This run uses the ASAP7 PDK with modified .lib files. The gates' delay, capacitance and power values were changed, so the results differ from those of the original ASAP7. The other PDK files (.lef, .gds, wire RC) are unchanged.

`config.mk`:
```
export PLATFORM = asap7
export DESIGN_NAME = butterfly_pipe
export DESIGN_NICKNAME = d
export VERILOG_FILES = /design/src/rtl/butterfly_pipe.sv
export SDC_FILE = /design/constraint.sdc
export NUM_CORES = 2
export LEC_CHECK = 0
export BUFFER_PORTS_ARGS = -buffer_cell BUFx2_ASAP7_75t_R
export CORE_AREA = 1 1 46.8 47
export CORNER = WC
export CTS_CLUSTER_SIZE = 14
export DETAILED_ROUTE_END_ITERATION = 10
export DIE_AREA = 0 0 47.8 48
export GPL_TIMING_DRIVEN = 0
export SLEW_MARGIN = 40
export SYNTH_ARGS = -nofsm -noshare
export SYNTH_HDL_FRONTEND = slang
export SYNTH_SLANG_ARGS = --single-unit
export WC_NLDM_LIB_FILES = /design/modified/asap7sc7p5t_AO_RVT_SS_nldm_211120.lib /design/modified/asap7sc7p5t_INVBUF_RVT_SS_nldm_220122.lib /design/modified/asap7sc7p5t_OA_RVT_SS_nldm_211120.lib /design/modified/asap7sc7p5t_SIMPLE_RVT_SS_nldm_211120.lib /design/modified/asap7sc7p5t_SEQ_RVT_SS_nldm_220123.lib
```
`constraint.sdc`:
```
# times in ps, capacitances in fF
create_clock -name clk -period 4760 [get_ports clk]
set_input_delay 714 -clock clk [delete_from_list [all_inputs] [get_ports clk]]
set_output_delay 714 -clock clk [all_outputs]
set_load 5 [all_outputs]
```
`src/rtl/butterfly_pipe.sv`:
```
// Three-stage pipelined radix-2 DIT butterfly: X = A + W*B, Y = A - W*B on Q(INT.FRACT) complex words.
// Stages: twiddle products -> complex product combine -> add/sub outputs, with a sticky overflow flag.
module butterfly_pipe #(
    parameter int INT_WIDTH   = 8,
    parameter int FRACT_WIDTH = 8,
    parameter int DATA_WIDTH  = INT_WIDTH + FRACT_WIDTH
) (
    input  logic                  clk,
    input  logic                  rst,
    input  logic                  in_valid,
    output logic                  in_ready,
    input  logic [DATA_WIDTH-1:0] a_re,
    input  logic [DATA_WIDTH-1:0] a_im,
    input  logic [DATA_WIDTH-1:0] b_re,
    input  logic [DATA_WIDTH-1:0] b_im,
    input  logic [DATA_WIDTH-1:0] w_re,
    input  logic [DATA_WIDTH-1:0] w_im,
    output logic                  out_valid,
    input  logic                  out_ready,
    output logic [DATA_WIDTH-1:0] x_re,
    output logic [DATA_WIDTH-1:0] x_im,
    output logic [DATA_WIDTH-1:0] y_re,
    output logic [DATA_WIDTH-1:0] y_im,
    input  logic                  ovf_clr,
    output logic                  ovf_sticky
);
    localparam int DW = DATA_WIDTH;
    localparam int PW = 2 * DW;

    // Sign-magnitude multiply; slicing the signed product floors toward -inf.
    function automatic logic [DW-1:0] fx_mul(input logic [DW-1:0] x, input logic [DW-1:0] y);
        logic [DW-1:0] mx;
        logic [DW-1:0] my;
        logic [PW-1:0] mag;
        logic [PW-1:0] prod;
        logic          neg;
        mx   = x[DW-1] ? -x : x;
        my   = y[DW-1] ? -y : y;
        mag  = PW'(mx) * PW'(my);
        neg  = x[DW-1] ^ y[DW-1];
        prod = neg ? -mag : mag;
        return prod[FRACT_WIDTH +: DW];
    endfunction

    function automatic logic add_ovf(input logic [DW-1:0] a, input logic [DW-1:0] b,
                                     input logic [DW-1:0] s);
        return (a[DW-1] == b[DW-1]) && (s[DW-1] != a[DW-1]);
    endfunction

    function automatic logic sub_ovf(input logic [DW-1:0] a, input logic [DW-1:0] b,
                                     input logic [DW-1:0] d);
        return (a[DW-1] != b[DW-1]) && (d[DW-1] != a[DW-1]);
    endfunction

    logic          ce;
    logic          v1_reg, v2_reg, v3_reg;
    logic [DW-1:0] a_in    [2];
    logic [DW-1:0] a1_reg  [2];
    logic [DW-1:0] a2_reg  [2];
    logic [DW-1:0] p_rr_next, p_ii_next, p_ri_next, p_ir_next;
    logic [DW-1:0] p_rr_reg, p_ii_reg, p_ri_reg, p_ir_reg;
    logic [DW-1:0] wb_next [2];
    logic [DW-1:0] wb_reg  [2];
    logic [DW-1:0] x_next  [2];
    logic [DW-1:0] y_next  [2];
    logic [DW-1:0] x_reg   [2];
    logic [DW-1:0] y_reg   [2];
    logic [1:0]    ovf2;
    logic [1:0]    ovf3;
    logic          ovf_set;
    logic          ovf_reg;

    // A single global enable: every stage, including empty ones, moves only when the output can drain.
    assign ce       = ~v3_reg | out_ready;
    assign in_ready = ce;

    assign a_in[0] = a_re;
    assign a_in[1] = a_im;

    assign p_rr_next = fx_mul(w_re, b_re);
    assign p_ii_next = fx_mul(w_im, b_im);
    assign p_ri_next = fx_mul(w_re, b_im);
    assign p_ir_next = fx_mul(w_im, b_re);

    assign wb_next[0] = p_rr_reg - p_ii_reg;
    assign wb_next[1] = p_ri_reg + p_ir_reg;
    assign ovf2[0]    = sub_ovf(p_rr_reg, p_ii_reg, wb_next[0]);
    assign ovf2[1]    = add_ovf(p_ri_reg, p_ir_reg, wb_next[1]);

    generate
        for (genvar gi = 0; gi < 2; gi++) begin : g_addsub
            assign x_next[gi] = a2_reg[gi] + wb_reg[gi];
            assign y_next[gi] = a2_reg[gi] - wb_reg[gi];
            assign ovf3[gi]   = add_ovf(a2_reg[gi], wb_reg[gi], x_next[gi])
                              | sub_ovf(a2_reg[gi], wb_reg[gi], y_next[gi]);
        end
    endgenerate

    // Only real items flag overflow; bubbles moving through a stage are ignored.
    assign ovf_set = ce & ((v1_reg & (|ovf2)) | (v2_reg & (|ovf3)));

    always_ff @(posedge clk) begin
        if (rst) begin
            v1_reg  <= 1'b0;
            v2_reg  <= 1'b0;
            v3_reg  <= 1'b0;
            ovf_reg <= 1'b0;
            for (int i = 0; i < 2; i++) begin
                x_reg[i] <= '0;
                y_reg[i] <= '0;
            end
        end else begin
            if (ce) begin
                v1_reg <= in_valid;
                v2_reg <= v1_reg;
                v3_reg <= v2_reg;
            end
            if (ce && v2_reg) begin
                for (int i = 0; i < 2; i++) begin
                    x_reg[i] <= x_next[i];
                    y_reg[i] <= y_next[i];
                end
            end
            if (ovf_set) begin
                ovf_reg <= 1'b1;
            end else if (ovf_clr) begin
                ovf_reg <= 1'b0;
            end
        end
    end

    // Datapath registers need no reset: their contents are qualified by the valid bits.
    always_ff @(posedge clk) begin
        if (ce && in_valid) begin
            p_rr_reg <= p_rr_next;
            p_ii_reg <= p_ii_next;
            p_ri_reg <= p_ri_next;
            p_ir_reg <= p_ir_next;
            for (int i = 0; i < 2; i++) begin
                a1_reg[i] <= a_in[i];
            end
        end
        if (ce && v1_reg) begin
            for (int i = 0; i < 2; i++) begin
                wb_reg[i] <= wb_next[i];
                a2_reg[i] <= a1_reg[i];
            end
        end
    end

    assign out_valid  = v3_reg;
    assign x_re       = x_reg[0];
    assign x_im       = x_reg[1];
    assign y_re       = y_reg[0];
    assign y_im       = y_reg[1];
    assign ovf_sticky = ovf_reg;

endmodule
```
`asap7_excerpts/config.mk`:
```
# From asap7/config.mk (excerpt)
# A value set with ?= is a default, which the design's own settings replace.
export DONT_USE_CELLS          = *x1p*_ASAP7* *xp*_ASAP7*
export DONT_USE_CELLS          += SDF* ICG*
export IO_PLACER_H             ?= M4
export IO_PLACER_V             ?= M5
export PLACE_DENSITY ?= 0.60
export MIN_ROUTING_LAYER       ?= M2
export MIN_CLK_ROUTING_LAYER   ?= M4
export MAX_ROUTING_LAYER       ?= M7
```
`asap7_excerpts/tech.lef`:
```
# From asap7/lef/asap7_tech_1x_201209.lef (excerpt)
LAYER M1
  TYPE ROUTING ;
  DIRECTION VERTICAL ;
  PITCH 0.036 ;
  WIDTH 0.018 ;
END M1
LAYER M2
  TYPE ROUTING ;
  DIRECTION HORIZONTAL ;
  WIDTH 0.018 ;
  PITCH 0.045 0.036 ;
END M2
LAYER M3
  TYPE ROUTING ;
  DIRECTION VERTICAL ;
  PITCH 0.036 ;
  WIDTH 0.018 ;
END M3
LAYER M4
  TYPE ROUTING ;
  DIRECTION HORIZONTAL ;
  PITCH 0.048 ;
  WIDTH 0.024 ;
END M4
LAYER M5
  TYPE ROUTING ;
  DIRECTION VERTICAL ;
  PITCH 0.048 ;
  WIDTH 0.024 ;
END M5
LAYER M6
  TYPE ROUTING ;
  DIRECTION HORIZONTAL ;
  PITCH 0.064 ;
  WIDTH 0.032 ;
END M6
LAYER M7
  TYPE ROUTING ;
  DIRECTION VERTICAL ;
  PITCH 0.064 ;
  WIDTH 0.032 ;
  TYPE ROUTING ;
  DIRECTION VERTICAL ;
END M7
# From asap7/lef/asap7sc7p5t_28_R_1x_220121a.lef (excerpt)
SITE asap7sc7p5t
  CLASS CORE ;
  SIZE 0.054 BY 0.270 ;
END asap7sc7p5t
```
`asap7_excerpts/setRC.tcl`:
```
# From asap7/setRC.tcl (excerpt)
# kohm/um and fF/um, for estimates until the routed wires are extracted.
set_layer_rc -layer M2 -resistance 4.62311E-02 -capacitance 1.84542E-01
set_layer_rc -layer M3 -resistance 3.63251E-02 -capacitance 1.53955E-01
set_layer_rc -layer M4 -resistance 2.03083E-02 -capacitance 1.89434E-01
set_layer_rc -layer M5 -resistance 1.93005E-02 -capacitance 1.71593E-01
set_layer_rc -layer M6 -resistance 1.18619E-02 -capacitance 1.76146E-01
set_layer_rc -layer M7 -resistance 1.25311E-02 -capacitance 1.47030E-01
set_wire_rc -signal -resistance 3.23151E-02 -capacitance 1.73323E-01
set_wire_rc -clock -resistance 5.13971E-02 -capacitance 1.44549E-01
```
`asap7_excerpts/modified/cells.lib`:
```
/* Modified .lib (not the original ASAP7 values) */
/* Excerpt of the modified library that the flow read. Cells: for some kinds of gate, the type with
   the most instances after synthesis. It also covers part of the worst setup path after synthesis.
   Delay tables are given for some arcs of that path, cut to the rows and columns near its slews and
   loads. Of an arc's conditions, only those that set its delay on the path are kept. Further tables
   are examples, with their first few index points only. All files have the units and conditions of
   the first. Everything else is left out. */
/* /design/modified/asap7sc7p5t_AO_RVT_SS_nldm_211120.lib (modified) */
library (asap7sc7p5t_AO_RVT_SS_nldm_211120) {
  delay_model : table_lookup;
  capacitive_load_unit (1,ff);
  leakage_power_unit : "1pW";
  time_unit : "1ps";
  voltage_unit : "1V";
  input_threshold_pct_fall : 50;
  input_threshold_pct_rise : 50;
  nom_voltage : 0.63;
  output_threshold_pct_fall : 50;
  output_threshold_pct_rise : 50;
  slew_lower_threshold_pct_fall : 10;
  slew_lower_threshold_pct_rise : 10;
  slew_upper_threshold_pct_fall : 90;
  slew_upper_threshold_pct_rise : 90;
  lu_table_template (delay_template_7x7_x1) {
    variable_1 : input_net_transition;
    variable_2 : total_output_net_capacitance;
  }
  cell (AO21x1_ASAP7_75t_R) {
    area : 0.08748;
    leakage_power () {
      value : 1627.48;
    }
    pin (Y) {
      direction : output;
      function : "(A1 * A2) + (B)";
      timing () {
        related_pin : "A2";
        timing_sense : positive_unate;
        timing_type : combinational;
        cell_rise (delay_template_7x7_x1) {
          index_1 ("5, 10, 20");
          index_2 ("0.72, 1.44");
          values ( \
            "22.7529, 27.6189", \
            "24.1321, 28.9855", \
            "27.1788, 32.0219" \
          );
        }
      }
    }
    pin (A1) {
      direction : input;
      capacitance : 0.504216;
    }
    pin (A2) {
      direction : input;
      capacitance : 0.517687;
    }
    pin (B) {
      direction : input;
      capacitance : 0.518558;
    }
  }
}
/* /design/modified/asap7sc7p5t_INVBUF_RVT_SS_nldm_220122.lib (modified) */
library (asap7sc7p5t_INVBUF_RVT_SS_nldm_211120) {
  lu_table_template (delay_template_7x7_x1) {
    variable_1 : input_net_transition;
    variable_2 : total_output_net_capacitance;
  }
  cell (BUFx2_ASAP7_75t_R) {
    area : 0.0729;
    leakage_power () {
      value : 1848.18;
    }
    pin (Y) {
      direction : output;
      function : "A";
    }
    pin (A) {
      direction : input;
      capacitance : 0.43559;
    }
  }
  cell (BUFx3_ASAP7_75t_R) {
    area : 0.08748;
    pin (Y) {
      direction : output;
      function : "A";
      timing () {
        related_pin : "A";
        timing_sense : positive_unate;
        timing_type : combinational;
        cell_fall (delay_template_7x7_x1) {
          index_1 ("5, 10");
          index_2 ("1.44, 2.88, 5.76");
          values ( \
            "25.5639, 29.0337, 34.8671", \
            "27.225, 30.7131, 36.5226" \
          );
        }
      }
    }
    pin (A) {
      direction : input;
      capacitance : 0.505428;
    }
  }
  cell (INVx1_ASAP7_75t_R) {
    area : 0.04374;
    leakage_power () {
      value : 700.086;
    }
    pin (Y) {
      direction : output;
      function : "!A";
      timing () {
        related_pin : "A";
        timing_sense : negative_unate;
        timing_type : combinational;
        cell_rise (delay_template_7x7_x1) {
          index_1 ("5, 10, 20");
          index_2 ("0.72, 1.44");
          values ( \
            "7.65074, 11.2599", \
            "9.01323, 12.6473", \
            "11.7117, 15.4222" \
          );
        }
      }
    }
    pin (A) {
      direction : input;
      capacitance : 0.509314;
    }
  }
}
/* /design/modified/asap7sc7p5t_OA_RVT_SS_nldm_211120.lib (modified) */
library (asap7sc7p5t_OA_RVT_SS_nldm_211120) {
  lu_table_template (delay_template_7x7_x1) {
    variable_1 : input_net_transition;
    variable_2 : total_output_net_capacitance;
  }
  cell (OA21x2_ASAP7_75t_R) {
    area : 0.10206;
    leakage_power () {
      value : 1647.15;
    }
    pin (Y) {
      direction : output;
      function : "(A1 * B) + (A2 * B)";
      timing () {
        related_pin : "A1";
        timing_sense : positive_unate;
        timing_type : combinational;
        cell_rise (delay_template_7x7_x1) {
          index_1 ("5, 10");
          index_2 ("1.44, 2.88, 5.76");
          values ( \
            "29.5934, 35.2795, 45.2041", \
            "31.0938, 36.7878, 46.7156" \
          );
        }
      }
    }
    pin (A1) {
      direction : input;
      capacitance : 0.400144;
    }
    pin (A2) {
      direction : input;
      capacitance : 0.423481;
    }
    pin (B) {
      direction : input;
      capacitance : 0.414654;
    }
  }
}
/* /design/modified/asap7sc7p5t_SIMPLE_RVT_SS_nldm_211120.lib (modified) */
library (asap7sc7p5t_SIMPLE_RVT_SS_nldm_211120) {
  lu_table_template (delay_template_7x7_x1) {
    variable_1 : input_net_transition;
    variable_2 : total_output_net_capacitance;
  }
  power_lut_template (power_template_7x7_x1) {
    variable_1 : input_transition_time;
    variable_2 : total_output_net_capacitance;
  }
  cell (AND2x2_ASAP7_75t_R) {
    area : 0.08748;
    leakage_power () {
      value : 1513.17;
    }
    pin (Y) {
      direction : output;
      function : "(A * B)";
      timing () {
        related_pin : "B";
        timing_sense : positive_unate;
        timing_type : combinational;
        cell_fall (delay_template_7x7_x1) {
          index_1 ("10, 20, 40");
          index_2 ("1.44, 2.88");
          values ( \
            "20.792, 24.0373", \
            "23.2589, 26.5025", \
            "28.2278, 31.4119" \
          );
        }
      }
    }
    pin (A) {
      direction : input;
      capacitance : 0.304297;
    }
    pin (B) {
      direction : input;
      capacitance : 0.333464;
    }
  }
  cell (FAx1_ASAP7_75t_R) {
    area : 0.20412;
    leakage_power () {
      value : 3104;
    }
    pin (CON) {
      direction : output;
      function : "(!A * !B) + (!A * !CI) + (!B * !CI)";
      timing () {
        related_pin : "B";
        timing_sense : negative_unate;
        timing_type : combinational;
        when : "(!A * CI)";
        cell_rise (delay_template_7x7_x1) {
          index_1 ("10, 20, 40");
          index_2 ("0.72, 1.44");
          values ( \
            "38.1716, 49.2672", \
            "41.2671, 52.4657", \
            "48.2845, 59.4765" \
          );
        }
      }
      internal_power () {
        related_pin : "CI";
        when : "(!A * B)";
        rise_power (power_template_7x7_x1) {
          index_1 ("5, 10, 20");
          index_2 ("0.72, 1.44, 2.88");
          values ( \
            "0.114822, 0.11523, 0.115769", \
            "0.114122, 0.114828, 0.115501", \
            "0.112344, 0.113224, 0.114295" \
          );
        }
      }
    }
    pin (SN) {
      direction : output;
      function : "(A * B * !CI) + (A * !B * CI) + (!A * B * CI) + (!A * !B * !CI)";
    }
    pin (A) {
      direction : input;
      capacitance : 1.19381;
    }
    pin (B) {
      direction : input;
      capacitance : 1.30624;
    }
    pin (CI) {
      direction : input;
      capacitance : 0.991231;
    }
  }
  cell (NAND2x1_ASAP7_75t_R) {
    area : 0.08748;
    leakage_power () {
      value : 1040.3;
    }
    pin (Y) {
      direction : output;
      function : "(!A) + (!B)";
      timing () {
        related_pin : "A";
        timing_sense : negative_unate;
        timing_type : combinational;
        cell_rise (delay_template_7x7_x1) {
          index_1 ("5, 10");
          index_2 ("0.72, 1.44");
          values ( \
            "11.6241, 15.3099", \
            "12.9009, 16.6184" \
          );
        }
      }
    }
    pin (A) {
      direction : input;
      capacitance : 0.684425;
    }
    pin (B) {
      direction : input;
      capacitance : 0.684089;
    }
  }
  cell (NOR2x1_ASAP7_75t_R) {
    area : 0.08748;
    leakage_power () {
      value : 1758.29;
    }
    pin (Y) {
      direction : output;
      function : "(!A * !B)";
      timing () {
        related_pin : "B";
        timing_sense : negative_unate;
        timing_type : combinational;
        cell_fall (delay_template_7x7_x1) {
          index_1 ("20, 40, 80, 160");
          index_2 ("0.72, 1.44, 2.88");
          values ( \
            "11.2853, 14.0751, 19.2781", \
            "15.0363, 18.8352, 24.7687", \
            "20.3625, 25.7111, 33.8536", \
            "28.0603, 35.3558, 46.8301" \
          );
        }
      }
    }
    pin (A) {
      direction : input;
      capacitance : 0.723958;
    }
    pin (B) {
      direction : input;
      capacitance : 0.735854;
    }
  }
  cell (OR2x2_ASAP7_75t_R) {
    area : 0.08748;
    leakage_power () {
      value : 1274.9;
    }
    pin (Y) {
      direction : output;
      function : "(A) + (B)";
    }
    pin (A) {
      direction : input;
      capacitance : 0.463573;
    }
    pin (B) {
      direction : input;
      capacitance : 0.477085;
    }
  }
  cell (OR3x1_ASAP7_75t_R) {
    area : 0.08748;
    pin (Y) {
      direction : output;
      function : "(A) + (B) + (C)";
      timing () {
        related_pin : "C";
        timing_sense : positive_unate;
        timing_type : combinational;
        cell_fall (delay_template_7x7_x1) {
          index_1 ("10, 20, 40");
          index_2 ("1.44, 2.88");
          values ( \
            "35.367, 41.7915", \
            "36.7857, 43.1958", \
            "39.3879, 45.7762" \
          );
        }
      }
    }
    pin (A) {
      direction : input;
      capacitance : 0.538195;
    }
    pin (B) {
      direction : input;
      capacitance : 0.500685;
    }
    pin (C) {
      direction : input;
      capacitance : 0.501196;
    }
  }
  cell (XNOR2x2_ASAP7_75t_R) {
    area : 0.16038;
    leakage_power () {
      value : 4198.35;
    }
    pin (Y) {
      direction : output;
      function : "(A * B) + (!A * !B)";
      timing () {
        related_pin : "B";
        timing_sense : negative_unate;
        timing_type : combinational;
        when : "!A";
        cell_fall (delay_template_7x7_x1) {
          index_1 ("10, 20");
          index_2 ("1.44, 2.88");
          values ( \
            "61.4009, 67.9078", \
            "64.9037, 71.3974" \
          );
        }
      }
      internal_power () {
        related_pin : "B";
        when : "!A";
        rise_power (power_template_7x7_x1) {
          index_1 ("5, 10, 20");
          index_2 ("1.44, 2.88, 5.76");
          values ( \
            "0.261884, 0.26562, 0.269237", \
            "0.259488, 0.263145, 0.266776", \
            "0.257124, 0.260803, 0.264451" \
          );
        }
      }
    }
    pin (A) {
      direction : input;
      capacitance : 0.694687;
    }
    pin (B) {
      direction : input;
      capacitance : 0.661269;
    }
  }
}
/* /design/modified/asap7sc7p5t_SEQ_RVT_SS_nldm_220123.lib (modified) */
library (asap7sc7p5t_SEQ_RVT_SS_nldm_220123) {
  lu_table_template (delay_template_7x7) {
    variable_1 : input_net_transition;
    variable_2 : total_output_net_capacitance;
  }
  power_lut_template (passive_power_template_7x1) {
    variable_1 : input_transition_time;
  }
  cell (DFFHQNx1_ASAP7_75t_R) {
    area : 0.2916;
    leakage_power () {
      value : 3588.99;
    }
    pin (QN) {
      direction : output;
      function : "IQN";
      timing () {
        related_pin : "CLK";
        timing_sense : non_unate;
        timing_type : rising_edge;
        cell_rise (delay_template_7x7) {
          index_1 ("5, 10, 20");
          index_2 ("0.72, 1.44");
          values ( \
            "73.0271, 81.1268", \
            "74.9425, 83.0367", \
            "78.8435, 86.9325" \
          );
        }
      }
    }
    pin (CLK) {
      direction : input;
      capacitance : 0.37071;
      internal_power () {
        when : "(!D * !QN)";
        fall_power (passive_power_template_7x1) {
          index_1 ("5, 10, 20");
          values ( \
            "0.243703, 0.242567, 0.240355" \
          );
        }
      }
    }
    pin (D) {
      direction : input;
      capacitance : 0.435523;
    }
    ff (IQN,IQNN) {
      clocked_on : "CLK";
      next_state : "!D";
    }
  }
}
```
# results with the modified .lib
[Word level (Yosys, flattened, before mapping)]
Memory sizes are Yosys's and may differ from the RTL's.
Index checks and enable logic that the tools add are counted.
W data, S select, Z words.
Word-level totals
  flip-flop bits (word level): 68
  memory bits (writable): 160
  input port bits: 101
  output and inout bits: 67
  logic and storage cells: 94
  memories: 5
Memories
  a1_reg: depth 2, bits a word 16, rd ports 2, clocked after Yosys merged registers in 0, wr ports 2, RTL line 58  | logic [DW-1:0] a1_reg [2];
  a2_reg: depth 2, bits a word 16, rd ports 2, clocked after Yosys merged registers in 0, wr ports 2, RTL line 59  | logic [DW-1:0] a2_reg [2];
  wb_reg: depth 2, bits a word 16, rd ports 2, clocked after Yosys merged registers in 0, wr ports 2, RTL line 63  | logic [DW-1:0] wb_reg [2];
  x_reg: depth 2, bits a word 16, rd ports 2, clocked after Yosys merged registers in 0, wr ports 2, RTL line 66  | logic [DW-1:0] x_reg [2];
  y_reg: depth 2, bits a word 16, rd ports 2, clocked after Yosys merged registers in 0, wr ports 2, RTL line 67  | logic [DW-1:0] y_reg [2];
Cells by class
  $add $sub $neg: 14
  multiply operators: 4
  equality and inequality tests: 12
  muxes and demuxes: 23
  bitwise logic cells: 16
  reduce and logical (&&, ||, !) cells: 12
Operators with widths (number)
  $mux W16: 8
  $mul A16 B16 Y24: 4
  $mux W24: 4
  $neg A24 Y24: 4
  $neg A16 Y16: 4
  $add A16 B16 Y16: 3
  $sub A16 B16 Y16: 3
  $mux W1: 11
  $logic_and A1 B1 Y1: 9
  $ne A1 B1 Y1: 9
  $or A1 B1 Y1: 8
  $reduce_or A2 Y1: 2
  $xor A1 B1 Y1: 4
  $and A1 B1 Y1: 3
  $eq A1 B1 Y1: 3
  $reduce_bool A2 Y1: 1
  $not A1 Y1: 1

[Longest topological paths before layout]
  word-level depth: 9
  gate-level depth with buffers: 44
  gate-level depth less buffers: 40

[Least setup slack after synthesis]
No wires, ideal clock.
  path kind: in2reg
  from: input port w_im[1]
  to: register p_ir_reg[15]
  library setup time: 30.0 ps
  data arrival time: 2728.8 ps
  required time: 4730.0 ps
  slack: 2001.2 ps
  stages: 43
  buffers on the path: 4
  cells stage by stage: BUFx3 OR4x1 OR4x1 OR3x1 OR4x1 OR2x2 AND2x2 XNOR2x2 BUFx2 BUFx2 NOR2x1 FAx1 INVx1 FAx1 INVx1 FAx1 INVx1 FAx1 [... 7 more ...] OA21x2 OR3x1 AO22x1 OA21x2 OA21x2 OA22x2 BUFx2 FAx1 XNOR2x2 XNOR2x2 XNOR2x2 XNOR2x2 XNOR2x2 XNOR2x2 XNOR2x2 XNOR2x2 XNOR2x2 AO21x1
On the way
  longest elaborated chain between the ends: 5
Ends and longest elaborated chain
  start, declared: RTL line 17  | input logic [DATA_WIDTH-1:0] w_im,
  $neg A16 Y16: RTL line 37  | mx = x[DW-1] ? -x : x;
  $mux W16 (*): RTL line 37
  $mul A16 B16 Y24 (*): RTL line 39  | mag = PW'(mx) * PW'(my);
  $neg A24 Y24: RTL line 41  | prod = neg ? -mag : mag;
  $mux W24 (*): RTL line 41
  end signal, assigned: RTL line 138  | p_ir_reg <= p_ir_next;
  end, declared: RTL line 61  | logic [DW-1:0] p_rr_reg, p_ii_reg, p_ri_reg, p_ir_reg;
Mark *: on every way between the ends. The rest lies on a longest branch, timed or not.
A chain may end at the register's enable or synchronous reset.

[Worst setup path in the final report]
Same ends and word-level chain as after synthesis.

[Use of the excerpt's cells after synthesis]
Cells by type
  INVx1: number 1061, total area 46.408 um^2
  FAx1: number 635, total area 129.616 um^2
  NOR2x1: number 507, total area 44.352 um^2
  XNOR2x2: number 440, total area 70.567 um^2
  BUFx2: number 431, total area 31.420 um^2
  AND2x2: number 361, total area 31.580 um^2
  NAND2x1: number 247, total area 21.608 um^2
  OR2x2: number 240, total area 20.995 um^2
  DFFHQNx1: number 226, total area 65.902 um^2
  AO21x1: number 193, total area 16.884 um^2
  OA21x2: number 159, total area 16.228 um^2
  OR3x1: number 123, total area 10.760 um^2
  BUFx3: number 11, total area 0.962 um^2
  types not in the excerpt (31): number 858, total area 117.107 um^2
  all cells: number 5492, total area 624.388 um^2

[Cell delays on the worst setup path before layout]
No wires, ideal clock.
Launch
  path kind: in2reg
  input arrival: 714.0 ps
Arcs
  BUFx3: arc A->Y, transitions fall->fall, input transition 0.0 ps, fanout 8, load capacitance 4.53 fF, cell delay 30.7 ps
  OR4x1: arc C->Y, transitions fall->fall, input transition 23.2 ps, fanout 3, load capacitance 1.67 fF, cell delay 47.7 ps
  OR4x1: arc D->Y, transitions fall->fall, input transition 23.0 ps, fanout 3, load capacitance 1.26 fF, cell delay 46.1 ps
  OR3x1: arc C->Y, transitions fall->fall, input transition 20.0 ps, fanout 4, load capacitance 1.77 fF, cell delay 38.3 ps
  OR4x1: arc D->Y, transitions fall->fall, input transition 20.8 ps, fanout 2, load capacitance 0.81 fF, cell delay 43.0 ps
  OR2x2: arc B->Y, transitions fall->fall, input transition 16.6 ps, fanout 3, load capacitance 1.58 fF, cell delay 27.2 ps
  AND2x2: arc B->Y, transitions fall->fall, input transition 13.0 ps, fanout 1, load capacitance 0.60 fF, cell delay 19.6 ps
  XNOR2x2: arc B->Y, transitions fall->rise, input transition 7.9 ps, fanout 6, load capacitance 3.21 fF, cell delay 57.6 ps
  BUFx2: arc A->Y, transitions rise->rise, input transition 36.7 ps, fanout 10, load capacitance 4.98 fF, cell delay 49.4 ps
  BUFx2: arc A->Y, transitions rise->rise, input transition 42.4 ps, fanout 10, load capacitance 6.66 fF, cell delay 56.9 ps
  NOR2x1: arc B->Y, transitions rise->fall, input transition 54.4 ps, fanout 1, load capacitance 1.31 fF, cell delay 20.5 ps
  FAx1: arc B->CON, transitions fall->rise, input transition 22.1 ps, fanout 2, load capacitance 1.01 fF, cell delay 46.5 ps
  [... 22 more ...]
  BUFx2: arc A->Y, transitions fall->fall, input transition 15.4 ps, fanout 1, load capacitance 1.31 fF, cell delay 31.8 ps
  FAx1: arc B->CON, transitions fall->rise, input transition 14.8 ps, fanout 1, load capacitance 0.69 fF, cell delay 39.2 ps
  XNOR2x2: arc A->Y, transitions rise->fall, input transition 63.7 ps, fanout 1, load capacitance 0.69 fF, cell delay 74.8 ps
  XNOR2x2: arc A->Y, transitions fall->rise, input transition 17.7 ps, fanout 1, load capacitance 0.66 fF, cell delay 51.0 ps
  XNOR2x2: arc B->Y, transitions rise->fall, input transition 16.7 ps, fanout 1, load capacitance 0.69 fF, cell delay 60.4 ps
  XNOR2x2: arc A->Y, transitions fall->fall, input transition 17.7 ps, fanout 1, load capacitance 0.69 fF, cell delay 47.7 ps
  XNOR2x2: arc A->Y, transitions fall->rise, input transition 17.6 ps, fanout 1, load capacitance 0.66 fF, cell delay 51.0 ps
  XNOR2x2: arc B->Y, transitions rise->fall, input transition 16.7 ps, fanout 1, load capacitance 0.60 fF, cell delay 60.0 ps
  XNOR2x2: arc B->Y, transitions fall->rise, input transition 17.1 ps, fanout 1, load capacitance 0.66 fF, cell delay 50.0 ps
  XNOR2x2: arc B->Y, transitions rise->fall, input transition 16.7 ps, fanout 1, load capacitance 0.69 fF, cell delay 60.4 ps
  XNOR2x2: arc A->Y, transitions fall->rise, input transition 17.6 ps, fanout 1, load capacitance 0.52 fF, cell delay 50.4 ps
  AO21x1: arc A2->Y, transitions rise->rise, input transition 15.6 ps, fanout 1, load capacitance 0.44 fF, cell delay 23.9 ps
End of the path
  data arrival time: 2728.8 ps
  required time: 4730.0 ps
  slack: 2001.2 ps

# results with the modified .lib
==> results.py <==
metrics = {
    "status": {
        "status": "complete, no violations",
    },
    "logic_synthesis": {
        "yosysSeqAreaShare_pct": 10.6,
        "syn-cell-area_um2": 624,
        "synth_top_area_cell": "FAx1",
        "synth_seq_cells": 226,
        "synth_cells": 5492,
        "yosys.area.top_type_share_pct": 20.8,
        "synth_flop_cell": "DFFHQNx1",
        "synthDistinctLibCells": 44,
        "yosysMostFrequentCell": "INVx1",
        "synth.area.top_cells": "FAx1 21%, XNOR2x2 11%, DFFHQNx1 11%",
        "synth_warnings": 1,
        "syn_nets": 6228,
        "ys_async_sr_fraction_pct": 0,
        "avgSynthCellArea_um2": 0.114,
        "yosys-top-cells-count": "1061 x INVx1, 635 x FAx1, 507 x NOR2x1",
    },
    "clocking": {
        "post_cts_resize_count": 0,
        "clkTransAtPathRegs_ps": 17,
        "cts_root_buf": "BUFx16f",
        "h-tree-depth": 1,
        "clock-sinks": 226,
        "cts_tree": "done",
        "ctsHoldBuffers": 0,
        "cts_buffers": 20,
        "postCtsSetupRepairBufs": 0,
        "clk_latency_ps": 103,
        "cts.path.max_buffers": 3,
    },
    "drt": {
        "vias": 46302,
        "ant_nets": 0,
        "wire_per_inst_um": 2.95,
        "m2Wirelength_um": 6350,
        "routed_wl_um": 18300,
        "firstDrtPassIters": 5,
        "wl_m4_um": 3050,
        "drc": 0,
        "vias_per_cell": 7.44,
        "wl_m3_um": 8260,
        "drtIter0Drc": 1144,
    },
    "finish": {
        "drive_above_1_share_pct": 42.3,
        "fin_nets": 6533,
        "diodes": 0,
        "syn_to_final_growth_pct": 6.78,
        "fillers": 9856,
    },
    "global_routing": {
        "grt_pass1_vias": 41630,
        "grt_max_degree": 15,
        "overflow": 0,
        "track_usage_pct": 9.39,
        "grt_pass1_wl_um": 26000,
    },
    "sta": {
        "fin_crit_sh_pct": 62.0,
        "worst_slew_pin_slew_ps": 192,
        "final_hold_viol_count": 0,
        "slew-limit-headroom_pct": 40.1,
        "rsz0062_at_grt": "false",
        "finalMaxSlewViolations": 0,
        "setup_viol": 0,
        "min_period_ps": 2949,
        "tns_ps": 0,
        "max_freq_mhz": 339,
        "finClkSkew_ps": 7.52,
    },
    "min_path": {
        "hold_path_class": "reg -> reg",
    },
    "critical_path": {
        "startpoint_type": "primary input",
        "critPathSlowestCell": "FAx1",
        "arrival_ps": 3041,
        "cp_slowest_stage_delay_ps": 128,
        "endpoint_kind": "flip-flop",
        "crit_required_ps": 4852,
        "crit_type": "in -> reg",
        "cpMostUsedCell": "XNOR2x2",
        "crit_path_max_fanout": 10,
    },
    "place": {
        "place.gp.congestion": 0.674,
        "io_buffers": 161,
        "dpl.hpwl_um": 15200,
    },
    "floorplanning": {
        "dieArea_mm2": 0.00229,
        "die_h_um": 48,
        "start_util_pct": 29.7,
        "rows": 170,
        "floorplan.core_area_mm2": 0.00210,
        "die_x_um": 47.8,
        "io_pins": 168,
    },
    "run": {
        "cap_violations": 0,
    },
}
cell families after synthesis:
logic type / after synthesis / synth area share [%]
AND/OR/NAND/NOR: 1639 / 23.5
AO/OA/AOI/OAI: 731 / 13.7
XOR/XNOR: 644 / 16.6
flip-flops: 226 / 10.6
buffers and inverters: 1508 / 12.7
adder cells (fa/ha/maj): 744 / 23.0
worst paths after layout:
path | to | slack [ps] | startpoint | depth (start not counted)
worst max-delay path | p_ir_reg[15] | 1811 | w_im[1] | 45
worst min-delay path | a2_reg[0][16] | 82 | a1_reg[0][16] | 2
worst max register to register | wb_reg[0][15] | 3648 | p_ii_reg[0] | 30
worst min register to register | a2_reg[0][16] | 82 | a1_reg[0][16] | 2
cell usage in the layout, fill, tap and decap left out, drive strengths merged, types with 29 or more instances in the layout:
master and n:
OR3 123, MAJ 109, XOR2 192, OR2 240, OA211 140, XNOR2 452
AND3 70, OAI21 32, AO21 193, OAI22 37, INV 1062, BUF 750
NOR2 507, NAND2 247, DFFHQN 226, OA21 159, AND2 361, FA 635
AOI21 37, OR4 29
stage by stage:
step	cell area [um^2]	hold slack, ps	std cells	utilization (%)	worst slack [ps]
after CTS	665	82.9	6201	31.7	1832
final	667	81.8	6223	31.8	1811
after global placement	649	82.1	6079	30.9	1696
after detailed placement	656	82.2	6179	31.2	1731
after global routing	667	85.7	6223	31.8	1747
after floorplan	624	74.4	5492	-	2001
metal layers:
| layer | share of wire, % | track usage, % |
|---|---|---|
| M2 | 35 | 21.7 |
| M7 | 0.049 | 0.0382 |
| M6 | 0.40 | 0.283 |
| M5 | 3.2 | 1.85 |
| M3 | 45 | 17.7 |
| M4 | 17 | 4.69 |
layout make-up:
cell class,count,area (um^2),share of cell area (%)
well taps,426,12.4,1.86
repair buffers,283,20.7,3.11
plain buffers,446,32.9,4.94
clock buffers,21,8.84,1.33
inverters,1062,46.5,6.97
clock inverters,1,0.321,0.0481
flip-flops and latches,226,65.9,9.88
multi-input cells,3758,479,71.9
critical path: cells and delay by family:
| family | cells | cell delay (ps) |
|---|---|---|
| xor gates and xnor gates | 11 | 677 |
| and+or+nand+nor | 8 | 320 |
| buffers and inverters | 11 | 429 |
| AOI/OAI and AO/OA | 8 | 320 |
| adders and majority gates | 7 | 561 |
Power is not shown: default switching activity piles up to over one toggle a cycle in this logic, so the estimate is an artifact.
